==> config.mk <==
export PLATFORM = asap7
export DESIGN_NAME = monitoreo_multicanal
export DESIGN_NICKNAME = d
export VERILOG_FILES = /design/src/rtl/monitoreo_pkg.sv /design/src/rtl/monitoreo_canal.sv /design/src/rtl/monitoreo_multicanal.sv
export SDC_FILE = /design/constraint.sdc
export NUM_CORES = 1
export LEC_CHECK = 0
export ABC_AREA = 0
export BUFFER_PORTS_ARGS = -buffer_cell BUFx4_ASAP7_75t_R
export CORE_ASPECT_RATIO = 1.4
export CORE_MARGIN = 1
export CORE_UTILIZATION = 40
export CORNER = TC
export CTS_BUF_LIST = BUFx2_ASAP7_75t_R
export CTS_CLUSTER_DIAMETER = 40
export DETAILED_ROUTE_END_ITERATION = 8
export PLACE_DENSITY = 0.72
export SYNTH_ARGS = -nofsm -noshare
export SYNTH_HDL_FRONTEND = slang
export SYNTH_SLANG_ARGS = --single-unit
==> constraint.sdc <==
# times in ps, capacitances in fF
create_clock -name clk -period 540 [get_ports clk]
set_clock_uncertainty 10 [all_clocks]
set_input_delay 81 -clock clk [delete_from_list [all_inputs] [get_ports clk]]
set_output_delay 81 -clock clk [all_outputs]
set_load 0.5 [all_outputs]
==> src/rtl/monitoreo_pkg.sv <==
// Purpose: shared types, default thresholds and sample classifier for the temperature monitor.
// Latency: n/a (types, constants and a pure function only).
// Backpressure: n/a.
package monitoreo_pkg;

  // Per-channel FSM state codes, visible on estado_actual.
  typedef enum logic [1:0] {
    NORMAL = 2'b00,
    BAJO   = 2'b01,
    ALTO   = 2'b10,
    ALERTA = 2'b11
  } estado_t;

  // Sample class. Prefixed so it can share the package with estado_t::NORMAL.
  typedef enum logic [1:0] {
    C_FRIO   = 2'b00,
    C_NORMAL = 2'b01,
    C_CALOR  = 2'b10
  } clase_t;

  // Side that raised the alert; decides heater vs fan while in ALERTA.
  typedef enum logic {
    LADO_FRIO  = 1'b0,
    LADO_CALOR = 1'b1
  } lado_t;

  localparam int T_BAJO_DEF = 180;
  localparam int T_ALTO_DEF = 260;

  // Raw classification, no hysteresis: cold below bajo, hot at or above alto.
  function automatic clase_t clasificar(input logic [31:0] t,
                                        input logic [31:0] bajo,
                                        input logic [31:0] alto);
    if (t < bajo)
      return C_FRIO;
    else if (t >= alto)
      return C_CALOR;
    else
      return C_NORMAL;
  endfunction

endpackage

==> src/rtl/monitoreo_canal.sv <==
// Purpose: one temperature channel FSM (NORMAL/BAJO/ALTO/ALERTA) with persistence count and hysteresis.
// Latency: 1 clk from sampling edge to registered outputs.
// Backpressure: none; a sample is consumed in every cycle where valid=1.
// Ports: clk, arst_n; temp/valid/ack in; estado, contador, alerta, calefactor, ventilador out.
module monitoreo_canal
  import monitoreo_pkg::*;
#(
  parameter int TEMP_W     = 10,
  parameter int T_BAJO     = T_BAJO_DEF,
  parameter int T_ALTO     = T_ALTO_DEF,
  parameter int HYST       = 0,
  parameter int PERSIST    = 5,
  parameter int MODO_LATCH = 0,
  parameter int CNT_W      = $clog2(PERSIST + 1)
) (
  input  logic              clk,
  input  logic              arst_n,
  input  logic [TEMP_W-1:0] temp,
  input  logic              valid,
  input  logic              ack,
  output logic [1:0]        estado,
  output logic [CNT_W-1:0]  contador,
  output logic              alerta,
  output logic              calefactor,
  output logic              ventilador
);

  localparam logic [31:0]      LIM_BAJO    = 32'(T_BAJO);
  localparam logic [31:0]      LIM_ALTO    = 32'(T_ALTO);
  localparam logic [31:0]      LIM_FRIO_H  = 32'(T_BAJO + HYST);
  localparam logic [31:0]      LIM_CALOR_H = 32'(T_ALTO - HYST);
  localparam logic [CNT_W-1:0] PERSIST_C   = CNT_W'(PERSIST);

  estado_t          estado_q, estado_d;
  logic [CNT_W-1:0] cnt_q, cnt_d;
  lado_t            lado_q, lado_d, lado_ref;
  clase_t           ultima_q, ultima_d;
  clase_t           clase_raw, clase_ef, clase_act;
  logic [31:0]      t_ext;
  logic             en_banda_frio, en_banda_calor;

  always_comb begin
    t_ext     = 32'(temp);
    clase_raw = clasificar(t_ext, LIM_BAJO, LIM_ALTO);

    // A normal sample still inside the hysteresis band of the side we are on
    // is treated as that side for the exit decision (state/counter hold).
    en_banda_frio  = (clase_raw == C_NORMAL) && (t_ext < LIM_FRIO_H);
    en_banda_calor = (clase_raw == C_NORMAL) && (t_ext >= LIM_CALOR_H);
    lado_ref = (estado_q == BAJO) ? LADO_FRIO :
               (estado_q == ALTO) ? LADO_CALOR : lado_q;
    clase_ef = clase_raw;
    if (estado_q != NORMAL) begin
      if ((lado_ref == LADO_FRIO) && en_banda_frio)   clase_ef = C_FRIO;
      if ((lado_ref == LADO_CALOR) && en_banda_calor) clase_ef = C_CALOR;
    end

    // Class of the most recently accepted sample, including this cycle's.
    clase_act = valid ? clase_ef : ultima_q;

    estado_d = estado_q;
    cnt_d    = cnt_q;
    lado_d   = lado_q;
    ultima_d = ultima_q;

    if (valid) begin
      ultima_d = clase_ef;
      case (estado_q)
        NORMAL: begin
          if (clase_raw == C_FRIO) begin
            estado_d = BAJO;
            cnt_d    = CNT_W'(1);
          end else if (clase_raw == C_CALOR) begin
            estado_d = ALTO;
            cnt_d    = CNT_W'(1);
          end else begin
            cnt_d = '0;
          end
        end
        BAJO: begin
          if (clase_raw == C_FRIO) begin
            cnt_d = cnt_q + 1'b1;
            if (cnt_d == PERSIST_C) begin
              estado_d = ALERTA;
              lado_d   = LADO_FRIO;
            end
          end else if (clase_raw == C_CALOR) begin
            estado_d = ALTO;
            cnt_d    = CNT_W'(1);
          end else if (clase_ef == C_NORMAL) begin
            estado_d = NORMAL;
            cnt_d    = '0;
          end
        end
        ALTO: begin
          if (clase_raw == C_CALOR) begin
            cnt_d = cnt_q + 1'b1;
            if (cnt_d == PERSIST_C) begin
              estado_d = ALERTA;
              lado_d   = LADO_CALOR;
            end
          end else if (clase_raw == C_FRIO) begin
            estado_d = BAJO;
            cnt_d    = CNT_W'(1);
          end else if (clase_ef == C_NORMAL) begin
            estado_d = NORMAL;
            cnt_d    = '0;
          end
        end
        default: begin // ALERTA
          cnt_d = PERSIST_C;
          if (clase_raw == C_FRIO && lado_q == LADO_CALOR) begin
            estado_d = BAJO;
            cnt_d    = CNT_W'(1);
          end else if (clase_raw == C_CALOR && lado_q == LADO_FRIO) begin
            estado_d = ALTO;
            cnt_d    = CNT_W'(1);
          end else if (clase_ef == C_NORMAL && MODO_LATCH == 0) begin
            estado_d = NORMAL;
            cnt_d    = '0;
          end
        end
      endcase
    end

    // Latched alert clears only on ack once the channel has actually recovered.
    if ((MODO_LATCH != 0) && (estado_q == ALERTA) && ack && (clase_act == C_NORMAL)) begin
      estado_d = NORMAL;
      cnt_d    = '0;
    end
  end

  always_ff @(posedge clk or negedge arst_n) begin
    if (!arst_n) begin
      estado_q   <= NORMAL;
      cnt_q      <= '0;
      lado_q     <= LADO_FRIO;
      ultima_q   <= C_NORMAL;
      alerta     <= 1'b0;
      calefactor <= 1'b0;
      ventilador <= 1'b0;
    end else begin
      estado_q   <= estado_d;
      cnt_q      <= cnt_d;
      lado_q     <= lado_d;
      ultima_q   <= ultima_d;
      alerta     <= (estado_d == ALERTA);
      calefactor <= (estado_d == BAJO) || ((estado_d == ALERTA) && (lado_d == LADO_FRIO));
      ventilador <= (estado_d == ALTO) || ((estado_d == ALERTA) && (lado_d == LADO_CALOR));
    end
  end

  assign estado   = estado_q;
  assign contador = cnt_q;

endmodule

==> src/rtl/monitoreo_multicanal.sv <==
// Purpose: NUM_CH independent temperature monitors plus global alert summary.
// Latency: 1 clk sample-to-output per channel; alerta_global/canal_alerta combinational from alerta.
// Backpressure: none; every valid sample is consumed.
// Ports: clk, arst_n; temp_entrada/temp_valid/alerta_ack in; alerta, calefactor, ventilador,
//        estado_actual, contador_salida, alerta_global, canal_alerta out.
module monitoreo_multicanal
  import monitoreo_pkg::*;
#(
  parameter int NUM_CH     = 4,
  parameter int TEMP_W     = 10,
  parameter int T_BAJO     = T_BAJO_DEF,
  parameter int T_ALTO     = T_ALTO_DEF,
  parameter int HYST       = 0,
  parameter int PERSIST    = 5,
  parameter int MODO_LATCH = 0,
  parameter int CNT_W      = $clog2(PERSIST + 1)
) (
  input  logic                       clk,
  input  logic                       arst_n,
  input  logic [NUM_CH*TEMP_W-1:0]   temp_entrada,
  input  logic [NUM_CH-1:0]          temp_valid,
  input  logic [NUM_CH-1:0]          alerta_ack,
  output logic [NUM_CH-1:0]          alerta,
  output logic [NUM_CH-1:0]          calefactor,
  output logic [NUM_CH-1:0]          ventilador,
  output logic [NUM_CH*2-1:0]        estado_actual,
  output logic [NUM_CH*CNT_W-1:0]    contador_salida,
  output logic                       alerta_global,
  output logic [$clog2(NUM_CH)-1:0]  canal_alerta
);

  localparam int SEL_W = $clog2(NUM_CH);

  if (PERSIST < 2 || (T_BAJO + HYST) > (T_ALTO - HYST)) begin : g_param_error
    $error("monitoreo_multicanal: need PERSIST>=2 and T_BAJO+HYST <= T_ALTO-HYST");
  end

  for (genvar i = 0; i < NUM_CH; i++) begin : g_canal
    monitoreo_canal #(
      .TEMP_W     (TEMP_W),
      .T_BAJO     (T_BAJO),
      .T_ALTO     (T_ALTO),
      .HYST       (HYST),
      .PERSIST    (PERSIST),
      .MODO_LATCH (MODO_LATCH),
      .CNT_W      (CNT_W)
    ) u_canal (
      .clk        (clk),
      .arst_n     (arst_n),
      .temp       (temp_entrada[i*TEMP_W +: TEMP_W]),
      .valid      (temp_valid[i]),
      .ack        (alerta_ack[i]),
      .estado     (estado_actual[i*2 +: 2]),
      .contador   (contador_salida[i*CNT_W +: CNT_W]),
      .alerta     (alerta[i]),
      .calefactor (calefactor[i]),
      .ventilador (ventilador[i])
    );
  end

  assign alerta_global = |alerta;

  // Scan from the top down so the lowest alerting index is the last write.
  always_comb begin
    canal_alerta = '0;
    for (int i = NUM_CH - 1; i >= 0; i--) begin
      if (alerta[i]) canal_alerta = SEL_W'(i);
    end
  end

endmodule

; ---- Yosys cells after proc, flatten, opt, wreduce, memory -nomap -nowiden
; Cells that the tools add are included.
[totals]
regBits = 36
latch_bits = 0
ram_bits = 0
mem_bits_ro = 0
in_bits = 50
word_cells = 285
n_memories = 0
[op_classes]
add_sub_neg = 4
n_mul = 0
n_div = 0
order_cmp = 8
eq_ne = 36
n_shift = 0
muxes = 148
n_bitwise = 12
n_reduce_logical = 53
[op_table]
columns = operator, count
row1 = 2-bit 2-to-1 mux, 68
row2 = 3-bit 2-to-1 mux, 36
row3 = 10-bit by 9-bit greater-or-equal comparator with 1-bit output (second input constant), 4
row4 = 10-bit by 8-bit less-than comparator with 1-bit output (second input constant), 4
row5 = 3-bit case mux with 3 select lines, 4
row6 = 2-bit by 1-bit equality test with 1-bit output (second input constant), 16
row7 = 2-bit equality test (second input constant), 16
row8 = 1-bit logical AND, 32
row9 = 1-bit 2-to-1 mux, 32
row10 = 2-bit case mux with 3 select lines, 4
row11 = 2-bit zero test, 8
row12 = 3-bit by 1-bit adder with 3-bit output (second input constant), 4
row13 = 3-bit equality test (second input constant), 4
row14 = 1-bit NOT, 12
row15 = 1-bit logical OR, 8
row16 = 1-bit case mux with 2 select lines, 4
row17 = 2-bit nonzero test, 4
row18 = 4-bit OR reduction, 1

; ---- Longest topological paths before layout
; Gate-level depths: netlist of run 1.
[depth]
ltp_word = 18
mapped_depth = 7

; ---- By module
; A second synthesis of run 1 with hierarchy kept.
[hier_totals]
hier_cells = 282
area_unflattened_um2 = 37.616
[modules_own_cells]
columns = mod, instances, cells_each, area_each_um2, seq_area_each_um2
row1 = monitoreo_canal (g_canal[0].u_canal ...), 2, 73, 9.419, 3.412
row2 = monitoreo_canal (g_canal[2].u_canal ...), 2, 65, 9.112, 3.412
row3 = monitoreo_multicanal, 1, 6, 0.554, 0.000

; ---- Worst setup path before layout of run 1
; No wires, ideal clock.
[synth_timing]
kind = input to register
from = in temp_entrada[37]
to = reg g_canal[3].u_canal.ventilador
setup_time_ps = 18.9
arrival_time_ps = 276.6
path_slack_ps = 234.5
stages = 6
n_path_buf = 0
path_cell_list = OA211x2 AOI221x1 AOI211x1 OR3x2 INVx4 OA21x2
[synth_via]
elab_chain_cells = 18
[synth_rtl]
columns = item, line_no
row1 = "start, declared", monitoreo_multicanal.sv:20  ; input logic [NUM_CH*TEMP_W-1:0] temp_entrada,
row2 = 10-bit by 9-bit greater-or-equal comparator with 1-bit output, "monitoreo_pkg.sv:36, monitoreo_canal.sv:49"
row3 = 2-bit 2-to-1 mux, monitoreo_pkg.sv:36  ; else if (t >= alto)
row4 = 2-bit 2-to-1 mux, monitoreo_pkg.sv:34  ; if (t < bajo)
row5 = 2-bit by 1-bit equality test with 1-bit output, "monitoreo_canal.sv:48, monitoreo_canal.sv:49"
row6 = 1-bit logical AND, monitoreo_canal.sv:48  ; en_banda_frio = (clase_raw == C_NORMAL) && (t_ext < LIM_FRIO_H);
row7 = 1-bit logical AND, monitoreo_canal.sv:54  ; if ((lado_ref == LADO_FRIO) && en_banda_frio) clase_ef = C_FRIO;
row8 = 2-bit 2-to-1 mux, monitoreo_canal.sv:54
row9 = 2-bit 2-to-1 mux, monitoreo_canal.sv:55  ; if ((lado_ref == LADO_CALOR) && en_banda_calor) clase_ef = C_CALOR;
row10 = [3 not listed], n/a
row11 = "2-bit 2-to-1 mux, on equally long branches", "monitoreo_canal.sv:115, monitoreo_canal.sv:87, monitoreo_canal.sv:102"
row12 = "2-bit 2-to-1 mux, on equally long branches", "monitoreo_canal.sv:112, monitoreo_canal.sv:81, monitoreo_canal.sv:96"
row13 = 2-bit case mux with 3 select lines *, monitoreo_canal.sv:68  ; case (estado_q)
row14 = 2-bit 2-to-1 mux *, monitoreo_canal.sv:66  ; if (valid) begin
row15 = net g_canal[3].u_canal.estado_d[1], monitoreo_canal.sv:34  ; estado_t estado_q, estado_d;
row16 = 2-bit equality test, monitoreo_canal.sv:149  ; ventilador <= (estado_d == ALTO) || ((estado_d == ALERTA) && (lado_d == LADO_CALOR));
row17 = 1-bit logical AND, monitoreo_canal.sv:149
row18 = 1-bit logical OR *, monitoreo_canal.sv:149
row19 = "end signal, assigned", monitoreo_canal.sv:149
row20 = "end, declared", monitoreo_canal.sv:25  ; output logic ventilador
; Mark *: on every way through the listed nets, which the timed path passes. The rest lies on a longest branch.
; A chain may end at the register's enable or synchronous reset.

; ---- Worst setup path in the final report of run 1
[layout_timing]
from = reg g_canal[3].u_canal.estado_q[1]
to = out estado_actual[7]
[layout_rtl]
columns = item, line_no
row1 = "start, declared", monitoreo_canal.sv:34
row2 = "start signal, assigned", monitoreo_canal.sv:143  ; estado_q <= estado_d;
row3 = "end, declared", monitoreo_multicanal.sv:26  ; output logic [NUM_CH*2-1:0] estado_actual,
; No word-level cell between the ends.

==> metrics.txt, run 1 <==
synthesized area=38.3 um2; Final ANT Viol Nets=0; Routed M2 length=250 um; Boundary Pins=85; Fmax achieved=3.30 GHz; minimum clock period=303 ps; CP delay by family, top=flip-flops; r2r setup slk=241 ps; Peak supply drop=0.00173 V; crit-path max FO=8; Max Cap Viol=0; Lkg Pwr=34.5 nW; IO buf count=72; GRT Util Overall=6.40%; CP peak stage delay=93 ps; Critical Path RT=449 ps; Critical Path Source=g_canal[3].u_canal.estado[1]$_DFF_PN0_; initial core utilization=41.2%; CP bufs+invs=2; Yosys Warn Count=1; Async S/R FF share, synth=100%; CTS tree=built; share of layout cells above drive strength 1=37.8%; Placed Instance Area=47.6 um2; Seq cells post-synth=36; Tightest Pin Transition=112 ps; PD cells=6680 nW/um2; CP cell instances=INVx1, BUFx4; Synth Flop Type=DFFASRHQNx1; HPWL after DPL=595 um; Final Hold Vio Count=0; Final Worst Setup Slack=237 ps; area grow syn2layout=25.7%; Mapped Avg Cell Area=0.130 um2; Slew headroom=64.9%; Max Used Layer=M5; FP Rows=42; Cells after Synth=295; Pins Over Slew Limit=0; Residual DRC=0; Hold Buf Count CTS=0; largest net degree at the start of global routing=37; FILL cells=510; Final #Nets=433; die area=140 um2; Vias=2,963; drt initial violations=53; # H-tree levels=2; RSZ-0062 raised after global routing=no; CTS Sinks=36; crit path kind=reg2out; global-route wire length before repair=1210 um; hold crit path type=in2async; outcome=finished clean; antenna cells=0; Bufs on Longest Clock Path=2; Period Utilization, post-route=56.2%; register area share after synthesis=35.6%; number of global-route vias before repair=2,906; Routed M3 length=382 um; CP Data Arrival Time=212 ps; Routability Congestion=0.549; fin area=48.2 um2; Worst-Skew Late Latency=53 ps; pre-CTS WS=195 ps; CTS Buf Count=5; M4 WL=49 um; CP Launch Type=flop; post-DR vias/cell=6.33; critical path's slowest cell=DFFASRHQNx1; Post-CTS Setup Bufs=0; Core ar.=93.1 um2; total negative slack=0 ps; FF-to-FF End=g_canal[1].u_canal.alerta$_DFF_PN0_; # setup viols final=0; CTS root buf=BUFx2; Die Y=13.6 um; Worst Reg-to-Reg Cells=6; Worst-path clk slew=34 ps; PostCTS Resize Cnt=0; DRT Pass-1 Iters=4; reg2reg start=g_canal[1].u_canal.contador[0]$_DFFE_PN0P_; Yosys cell types=38; Die W=10.3 um; routed wire length per instance=1.56 um; grt ovf=0; Post-Route WL=728 um; Worst Setup End Kind=primary output
-- metal layers --
metal,vias up,global-route usage (%)
M5,0,2.78
M3,155,14.2
M6,0,0
M2,1583,11.8
M4,51,2.36
M1,1174,-
M7,-,0
-- power breakdown --
group	internal (mW)	total [mW]	switching (mW)
sequential	0.100	0.126	0.0258
clock	0.0125	0.0383	0.0259
combinational	0.0899	0.157	0.0675
-- how the worst max path moves through the flow --
stage,endpoint,slack [ps],depth (start not counted)
after floorplan,g_canal[3].u_canal.ventilador$_DFF_PN0_,235,6
after global placement,g_canal[3].u_canal.ventilador$_DFF_PN0_,196,7
after detailed placement,g_canal[3].u_canal.ventilador$_DFF_PN0_,195,7
after CTS,estado_actual[7],236,2
after global routing,estado_actual[7],228,2
final,estado_actual[7],237,2
-- cells in the mapped netlist, types with 3 or more instances --
cell type,n,area [um2]
OA21x2,10,1.02
AND2x2,16,1.40
AO21x1,21,1.84
OA211x2,13,1.52
AO221x1,3,0.437
AND3x1,5,0.437
AOI21x1,6,0.700
AO22x1,5,0.656
AO32x1,5,0.583
OAI21x1,5,0.583
INVx1,43,1.88
DFFASRHQNx1,36,13.6
AOI211x1,5,0.875
AND5x1,4,0.467
OR3x1,13,1.14
OR4x1,8,0.816
OA22x2,4,0.583
OAI22x1,4,0.583
BUFx2,22,1.60
NAND2x1,15,1.31
OR2x2,9,0.787
NOR2x1,10,0.875
AO211x2,4,0.933
AND4x1,10,1.02
-- cell families after synthesis --
kind of cell | Yosys count | share of synthesized area (%)
AND/OR/NAND/NOR | 94 | 22.8
AO/OA/AOI/OAI | 92 | 30.7
buffers and inverters | 72 | 10.8
flip-flops | 36 | 35.6
other | 1 | 0.114
-- metrics by stage --
| stage | std cells | hold WS [ps] | util, % | power, mW |
|---|---|---|---|---|
| global placement | 460 | 57.5 | 51.2 | 0.285 |
| CTS | 468 | 24.5 | 51.8 | 0.324 |
| finish | 468 | 23.7 | 51.8 | 0.322 |
| floorplan | 330 | 49.8 | - | 0.241 |
| global route | 468 | 21.6 | 51.8 | 0.336 |
| detailed placement | 460 | 56.8 | 51.2 | 0.287 |
-- cell usage in the layout, fill, tap and decap left out, types with 5 or more instances in the layout --
cell	instances
OAI21x1	5
INVx1	43
NOR2x1	10
AOI211x1	5
AND3x1	5
OA211x2	13
AO22x1	5
NAND2x1	15
AOI21x1	6
AO21x1	21
AO32x1	5
OR4x1	8
OR3x1	13
BUFx4	72
OR2x2	9
AND2x2	16
TIEHIx1	36
BUFx2	6
OA21x2	10
DFFASRHQNx1	36
AND4x1	10
-- worst reg2reg max path, stage by stage, from the launching register on --
cell	delay (ps)
DFFASRHQNx1	88
INVx1	30
OR5x1	47
OA211x2	33
OR3x1	41
INVx2	13
AND2x2	20
-- registers in the layout (all words and copies together) (netlist names) --
name,cells
g_canal.u_canal.alerta,4
g_canal.u_canal.calefactor,4
g_canal.u_canal.contador,12
g_canal.u_canal.estado,8
g_canal.u_canal.lado_q,4
g_canal.u_canal.ventilador,4
-- cell type report --
cell class / instances / area, um2 / area share [%]
Inverter: 46 / 2.08 / 4.33
Tap cell: 84 / 2.45 / 5.08
Tie cell: 36 / 1.57 / 3.27
Sequential cell: 36 / 13.6 / 28.3
Clock inverter: 2 / 0.131 / 0.272
Clock buffer: 6 / 0.437 / 0.908
Timing Repair Buffer: 72 / 7.35 / 15.2
Multi-Input combinational cell: 186 / 20.5 / 42.6
Note: power is estimated with default switching activity, not from simulation.
==> inputs of run 2 (changes only) <==
--- a/config.mk
+++ b/config.mk
@@ -5,7 +5,7 @@
 export SDC_FILE = /design/constraint.sdc
 export NUM_CORES = 1
 export LEC_CHECK = 0
-export ABC_AREA = 0
+export ABC_AREA = 1
 export BUFFER_PORTS_ARGS = -buffer_cell BUFx4_ASAP7_75t_R
 export CORE_ASPECT_RATIO = 1.4
 export CORE_MARGIN = 1
@@ -14,7 +14,7 @@
 export CTS_BUF_LIST = BUFx2_ASAP7_75t_R
 export CTS_CLUSTER_DIAMETER = 40
 export DETAILED_ROUTE_END_ITERATION = 8
-export PLACE_DENSITY = 0.72
+export PLACE_DENSITY = 0.7
 export SYNTH_ARGS = -nofsm -noshare
 export SYNTH_HDL_FRONTEND = slang
 export SYNTH_SLANG_ARGS = --single-unit
==> constraint.sdc (replaced) <==
# times in ps, capacitances in fF
create_clock -name clk -period 280 [get_ports clk]
set_clock_uncertainty 10 [all_clocks]
set_input_delay 42 -clock clk [delete_from_list [all_inputs] [get_ports clk]]
set_output_delay 42 -clock clk [all_outputs]
set_load 0.5 [all_outputs]
==> run 2 against run 1 <==
  * Final cell count up 32%
  * Core utilization down 1.1 points
  * Area after synthesis up 25%
  * Highest routed layer unchanged
==> metrics.txt, run 2 <==
outcome=finished clean (unchanged); Peak supply drop=0.00365 V (was 0.00173 V); hold crit path type=in2reg (was in2async); CTS tree=built (unchanged); Die W=11.3 um (was 10.3 um); Boundary Pins=85 (unchanged); # H-tree levels=2 (unchanged); HPWL after DPL=755 um (was 595 um); crit path kind=reg2out (unchanged); largest area contributor in the netlist=DFFASRHQNx1 (unchanged); global-route wire length before repair=1480 um (was 1210 um); Period Utilization, post-route=91.4%; DRT Pass-1 Iters=2 (was 4); Hold Path Origin=temp_valid[2]; antenna cells=0 (unchanged); Mapped Avg Cell Area=0.115 um2 (was 0.130 um2); Vias=3,529 (was 2,963); Seq. cell area=13.6 um2 (unchanged); Yosys cell types=27 (was 38); CP Data Arrival Time=204 ps (was 212 ps); Worst Reg-to-Reg Cells=8 (was 6); Routability Congestion=0.528 (was 0.549); Critical Path RT=228 ps (was 449 ps); Final #Nets=572 (was 433); minimum clock period=256 ps; Final ANT Viol Nets=0 (unchanged); Seq cells post-synth=36 (unchanged); commonest non-fill, non-tap cells in the layout=INVx1 (85), BUFx4 (72), NOR2x1 (53) (was BUFx4 (72), INVx1 (43), DFFASRHQNx1 (36), TIEHIx1 (36), AO21x1 (21)); Max Cap Viol=0 (unchanged); commonest non-fill, non-tap cell in the layout=INVx1 (was BUFx4); Placed Instance Area=58.6 um2 (was 47.6 um2); Fmax achieved=3.91 GHz; Async S/R FF share, synth=100% (unchanged); IO buf count=72 (unchanged); CTS root buf=BUFx2 (unchanged); Bufs on Longest Clock Path=2 (unchanged); Tightest Pin Transition=92.3 ps (was 112 ps); grt ovf=0 (unchanged); routed wire length per instance=1.39 um (was 1.56 um); largest net degree at the start of global routing=36 (was 37); synthesized area=48.0 um2 (was 38.3 um2); Yosys Warn Count=1 (unchanged); Residual DRC=0 (unchanged); register area share after synthesis=28.4% (was 35.6%); Yosys top cell area share=28.4% (was 35.6%); Worst-Skew Late Latency=53 ps (about the same); Lkg Pwr=40.0 nW (was 34.5 nW); total negative slack=0 ps (unchanged); # setup viols final=0 (unchanged); Synth Flop Type=DFFASRHQNx1 (unchanged); CP Launch Type=flop (unchanged); post-DR vias/cell=5.72 (was 6.33); number of global-route vias before repair=3,562 (was 2,906); Routed M2 length=290 um (was 250 um); footprint of the multi-input gates=28.2 um2 (was 20.5 um2); commonest cells in the synthesized netlist=INVx1 (85), NOR2x1 (53), NAND2x1 (48), AOI21x1 (46), OAI21x1 (40) (was INVx1 (43), DFFASRHQNx1 (36), BUFx2 (22), AO21x1 (21), AND2x2 (16)); Routed M3 length=472 um (was 382 um); M4 WL=59 um (was 49 um); share of layout cells above drive strength 1=27.3% (was 37.8%); FP Rows=47 (was 42); Hold Crit Depth=3; top-count cell post-synth=INVx1 (unchanged); max reg flops=12 (unchanged); Core ar.=117 um2 (was 93.1 um2); Pins Over Slew Limit=0 (unchanged); reg2reg start=g_canal[0].u_canal.contador[1]$_DFFE_PN0P_ (was g_canal[1].u_canal.contador[0]$_DFFE_PN0P_); RSZ-0062 raised after global routing=no (unchanged); crit-path max FO=3 (was 8); WHS Endpoint=g_canal[2].u_canal.estado[1]$_DFF_PN0_; die area=169 um2 (was 140 um2); Worst-path clk slew=36 ps (was 34 ps); Final Hold Vio Count=0 (unchanged); Die Y=15.0 um (was 13.6 um); Slew headroom=71.2% (was 64.9%); Worst Setup End Kind=primary output (unchanged); PD cells=15,000 nW/um2 (was 6680 nW/um2); fin area=59.4 um2 (was 48.2 um2); r2r setup slk=26 ps (was 241 ps); synth top area cells=DFFASRHQNx1 (28%), AOI21x1 (11%), OAI21x1 (9.7%) (was DFFASRHQNx1 (36%), INVx1 (4.9%), AO21x1 (4.8%)); drt initial violations=47 (was 53); area grow syn2layout=23.6% (was 25.7%); CTS Buf Count=5 (unchanged); Post-Route WL=857 um (was 728 um); GRT Util Overall=6.61% (was 6.40%); FILL cells=655 (was 510); initial core utilization=41.0% (was 41.2%); FF-to-FF End=g_canal[0].u_canal.ventilador$_DFF_PN0_ (was g_canal[1].u_canal.alerta$_DFF_PN0_); Cells after Synth=419 (was 295); CTS Sinks=36 (unchanged)
[run 2: cell types whose count changed after synthesis, moves of 9 or more]
cell | before | now
AOI21x1 | 6 | 46
AND4x1 | 10 | 0
NOR2x1 | 10 | 53
AND2x2 | 16 | 6
NAND2x1 | 15 | 48
NOR2x2 | 0 | 12
INVx2 | 2 | 17
INVx1 | 43 | 85
AO21x1 | 21 | 8
OR3x1 | 13 | 3
OA211x2 | 13 | 1
OAI21x1 | 5 | 40
OR2x2 | 9 | 0
[run 2: kinds of logic (layout without fill, tap and decap cells)]
| kind of cell | Yosys count | after routing | share of synthesized area [%] |
|---|---|---|---|
| compound gates | 116 | 116 | 27.7 |
| xor+xnor | 4 | 4 | 1.34 |
| buf+inv | 120 | 189 | 12.7 |
| flops | 36 | 36 | 28.4 |
| other cells | 1 | 36 | 0.0910 |
| simple gates | 142 | 142 | 29.7 |
[run 2: area by class of cell]
cell class / count / share of cell area, %
Clock buffer: 6 / 0.737
Clock inverter: 2 / 0.221
Inverter: 104 / 8.20
Multi-Input combinational cell: 262 / 47.6
Sequential cell: 36 / 23.0
Tap cell: 94 / 4.62
Tie cell: 36 / 2.65
Timing Repair Buffer: 77 / 13.0
[run 2: power by group]
| part | leakage (nW) | internal, mW | switching (mW) | total (mW) |
|---|---|---|---|---|
| combinational | 33.1 | 0.244 | 0.299 | 0.543 |
| clock | 0.537 | 0.0241 | 0.0537 | 0.0778 |
| sequential | 6.36 | 0.221 | 0.0509 | 0.272 |
| total | 40.0 | 0.489 | 0.404 | 0.893 |
[run 2: how the worst max path moves through the flow]
stage / startpoint / to / slack (ps) / depth (start not counted)
6_report: g_canal[2].u_canal.alerta$_DFF_PN0_ / alerta_global / 24 / 3
3_3_place_gp: temp_entrada[19] / g_canal[1].u_canal.ventilador$_DFF_PN0_ / 15 / 10
2_1_floorplan: g_canal[1].u_canal.contador[0]$_DFFE_PN0P_ / g_canal[1].u_canal.ventilador$_DFF_PN0_ / 39 / 7
3_5_place_dp: temp_entrada[29] / g_canal[2].u_canal.ventilador$_DFF_PN0_ / 12 / 9
4_1_cts: g_canal[2].u_canal.alerta$_DFF_PN0_ / alerta_global / 23 / 3
5_1_grt: g_canal[2].u_canal.alerta$_DFF_PN0_ / alerta_global / 13 / 3
[run 2: metal layers]
layer | share of wire [%] | global-route usage (%) | up-vias
M1 | - | - | 1454
M2 | 34 | 12.3 | 1899
M3 | 55 | 15.0 | 143
M4 | 6.9 | 2.06 | 33
M5 | 4.1 | 2.32 | 0
M6 | 0 | 0 | 0
M7 | 0 | 0 | -
[run 2: per-stage QoR]
stage / worst slack (ps) / util, % / hold WS, ps / instances / power, mW
after detailed placement: 12.1 / 50.0 / 50.0 / 606 / 0.824
after CTS: 23.5 / 50.6 / 0.398 / 616 / 0.900
after global placement: 15.2 / 50.0 / 49.8 / 606 / 0.817
after floorplan: 38.9 / - / 10.8 / 454 / 0.684
final: 24.0 / 50.7 / 14.8 / 617 / 0.893
after global routing: 12.6 / 50.7 / 9.38 / 617 / 0.936
[run 2: worst max-delay path: stages, from the launching register on]
cell and delay [ps]:
DFFASRHQNx1 68, INVx1 17, OR4x1 39, BUFx4 26
[run 2: what timing repair did]
action                                  4_1_cts  5_1_grt
endpoints found under the hold margin        36        4
endpoints found under the setup margin        0        0
hold buffers                                  2        1
resized for setup                             0        0
setup buffers                                 0        0
==> inputs of run 3 (changes only) <==
--- a/config.mk
+++ b/config.mk
@@ -5,7 +5,6 @@
 export SDC_FILE = /design/constraint.sdc
 export NUM_CORES = 1
 export LEC_CHECK = 0
-export ABC_AREA = 1
 export BUFFER_PORTS_ARGS = -buffer_cell BUFx4_ASAP7_75t_R
 export CORE_ASPECT_RATIO = 1.4
 export CORE_MARGIN = 1
@@ -14,7 +13,7 @@
 export CTS_BUF_LIST = BUFx2_ASAP7_75t_R
 export CTS_CLUSTER_DIAMETER = 40
 export DETAILED_ROUTE_END_ITERATION = 8
-export PLACE_DENSITY = 0.7
+export PLACE_DENSITY = 0.72
 export SYNTH_ARGS = -nofsm -noshare
 export SYNTH_HDL_FRONTEND = slang
 export SYNTH_SLANG_ARGS = --single-unit
==> run 3 against run 2 <==
  * Hold slack got worse by 6.9 ps
  * Register-to-register slack got worse by 19 ps
  * Die area decreased by 17%
  * Sequential cell count unchanged
  * Sequential share of layout area increased by 4.3 points
==> metrics.txt, run 3 (synthesis gave the netlist of run 1 again) <==
outcome=finished clean (unchanged); logic gate share of total power=52.6% (was 60.8%); drt initial violations=72 (was 47); Post-Route WL=758 um (was 857 um); area grow syn2layout=30.5% (was 23.6%); Residual DRC=0 (unchanged); # H-tree levels=2 (unchanged); routed wire length per instance=1.55 um (was 1.39 um); GR M2 Demand/Resource=12.1% (was 12.3%); CTS tree=built (unchanged); Fmax achieved=3.67 GHz (was 3.91 GHz); antenna cells=0 (unchanged); PD cells=12,800 nW/um2 (was 15,000 nW/um2); Power Internal=0.405 mW (was 0.489 mW); clock power share=11.6% (was 8.7%); HPWL after DPL=621 um (was 755 um); Die Y=13.6 um (was 15.0 um); Period Utilization, post-route=97.4% (was 91.4%); Peak supply drop=0.00310 V (was 0.00365 V); hold crit path type=in2reg (unchanged); die area=140 um2 (was 169 um2); post-DR vias/cell=6.22 (was 5.72); Critical Path RT=310 ps (was 228 ps); DRT Pass-1 Iters=3 (was 2); largest net degree at the start of global routing=37 (was 36); Die W=10.3 um (was 11.3 um); RSZ-0062 raised after global routing=no (unchanged); FP Rows=42 (was 47); PostCTS Resize Cnt=0 (unchanged); Routability Congestion=0.542 (was 0.528); global-route wire length before repair=1250 um (was 1480 um); CP Data Arrival Time=302 ps (was 204 ps); Util after Layout=53.7% (was 50.7%); Max Cap Viol=0 (unchanged); Lkg Pwr=37.0 nW (was 40.0 nW); GRT Util Overall=6.66% (was 6.61%); Seq pwr share=35.7% (was 30.5%); minimum clock period=273 ps (was 256 ps); worst hold slack=7.84 ps (was 14.8 ps); Worst-Skew Late Latency=53 ps (about the same); switching pwr=0.237 mW (was 0.404 mW); Bufs on Longest Clock Path=2 (unchanged); CP Launch Type=flop (unchanged); Worst Setup End Kind=flop (was primary output); crit-path max FO=6 (was 3); Worst-path clk slew=36 ps (about the same); # setup viols final=0 (unchanged); GR Util M3=15.4% (was 15.0%); net switching fraction of the power=36.9% (was 45.2%); number of global-route vias before repair=3,022 (was 3,562); Tot Pwr=0.643 mW (was 0.893 mW); Boundary Pins=85 (unchanged); GR Util M4=1.96% (was 2.06%); crit path kind=reg2reg (was reg2out); Slew headroom=71.6% (was 71.2%); Tightest Pin Transition=90.9 ps (was 92.3 ps); initial core utilization=41.2% (was 41.0%); CTS Sinks=36 (unchanged); share of layout cells above drive strength 1=41.0% (was 27.3%); IO buf count=72 (unchanged); Final ANT Viol Nets=0 (unchanged); Pins Over Slew Limit=0 (unchanged); GR peak layer=M3 (unchanged); Core ar.=93.1 um2 (was 117 um2); CTS Buf Count=5 (unchanged); max reg flops=12 (unchanged); Final Hold Vio Count=0 (unchanged); total negative slack=0 ps (unchanged); Vias=3,041 (was 3,529); grt ovf=0 (unchanged); CTS root buf=BUFx2 (unchanged); commonest non-fill, non-tap cells in the layout=BUFx4 (72), INVx1 (43), DFFASRHQNx1 (36), TIEHIx1 (36), AO21x1 (21) (was INVx1 (85), BUFx4 (72), NOR2x1 (53)); commonest non-fill, non-tap cell in the layout=BUFx4 (was INVx1); Final #Nets=454 (was 572)
run 3: path summary, 6_finish.rpt:
kind / start / endpoint / slack (ps) / depth (start not counted)
max: g_canal[1].u_canal.estado[0]$_DFF_PN0_ / g_canal[1].u_canal.alerta$_DFF_PN0_ / 7 / 6
min: temp_valid[3] / g_canal[3].u_canal.contador[0]$_DFFE_PN0P_ / 8 / 2
max reg2reg: g_canal[1].u_canal.estado[0]$_DFF_PN0_ / g_canal[1].u_canal.alerta$_DFF_PN0_ / 7 / 6
min reg2reg: g_canal[2].u_canal.contador[0]$_DFFE_PN0P_ / g_canal[2].u_canal.contador[0]$_DFFE_PN0P_ / 63 / 2
max in group asynchronous: arst_n / g_canal[0].u_canal.alerta$_DFF_PN0_ / 210 / 3
min in group asynchronous: arst_n / g_canal[3].u_canal.contador[2]$_DFFE_PN0P_ / 17 / 3
run 3: stage by stage:
stage / cells / instance area (um2) / setup slack [ps]
global placement: 474 / 48.9 / 1.35
floorplan: 330 / 39.9 / 5.82
global route: 489 / 50.0 / 0.585
CTS: 486 / 49.8 / 5.64
detailed placement: 474 / 48.9 / 1.08
finish: 489 / 50.0 / 7.39
run 3: timing repair:
action,CTS,global route
hold buffers,3,2
endpoints found under the setup margin,1,1
endpoints found under the hold margin,38,2
pin swaps,0,1
setup buffers,1,1
run 3: routing by layer:
layer	vias up	routed length, um
M6	0	0
M1	1216	-
M2	1638	254
M4	47	43
M7	-	0
M5	0	47
M3	140	413
run 3: critical path, cell delays in order, from the launching register on:
cell and delay, ps:
DFFASRHQNx1 86, NOR2x1 31, AND2x2 26, OA211x2 36, OR3x1 39, INVx2 12, AND2x2 20
run 3: power groups by stage:
| stage | sequential, mW | clock [mW] | combinational [mW] |
|---|---|---|---|
| 5_1_grt | 0.233 | 0.0810 | 0.357 |
| 6_report | 0.230 | 0.0749 | 0.338 |
| 3_3_place_gp | 0.235 | 0 | 0.332 |
| 4_1_cts | 0.230 | 0.0771 | 0.338 |
| 3_5_place_dp | 0.235 | 0 | 0.335 |
| 2_1_floorplan | 0.227 | 0 | 0.236 |
run 3: final cells by class:
class                           instances  area (um2)
Multi-Input combinational cell        186        20.5
Timing Repair Buffer                   93        9.17
Tap cell                               84        2.45
Fill cell                             522        43.1
Tie cell                               36        1.57
Inverter                               46        2.08
Clock buffer                            5       0.365
Sequential cell                        36        13.6
Clock inverter                          3       0.219
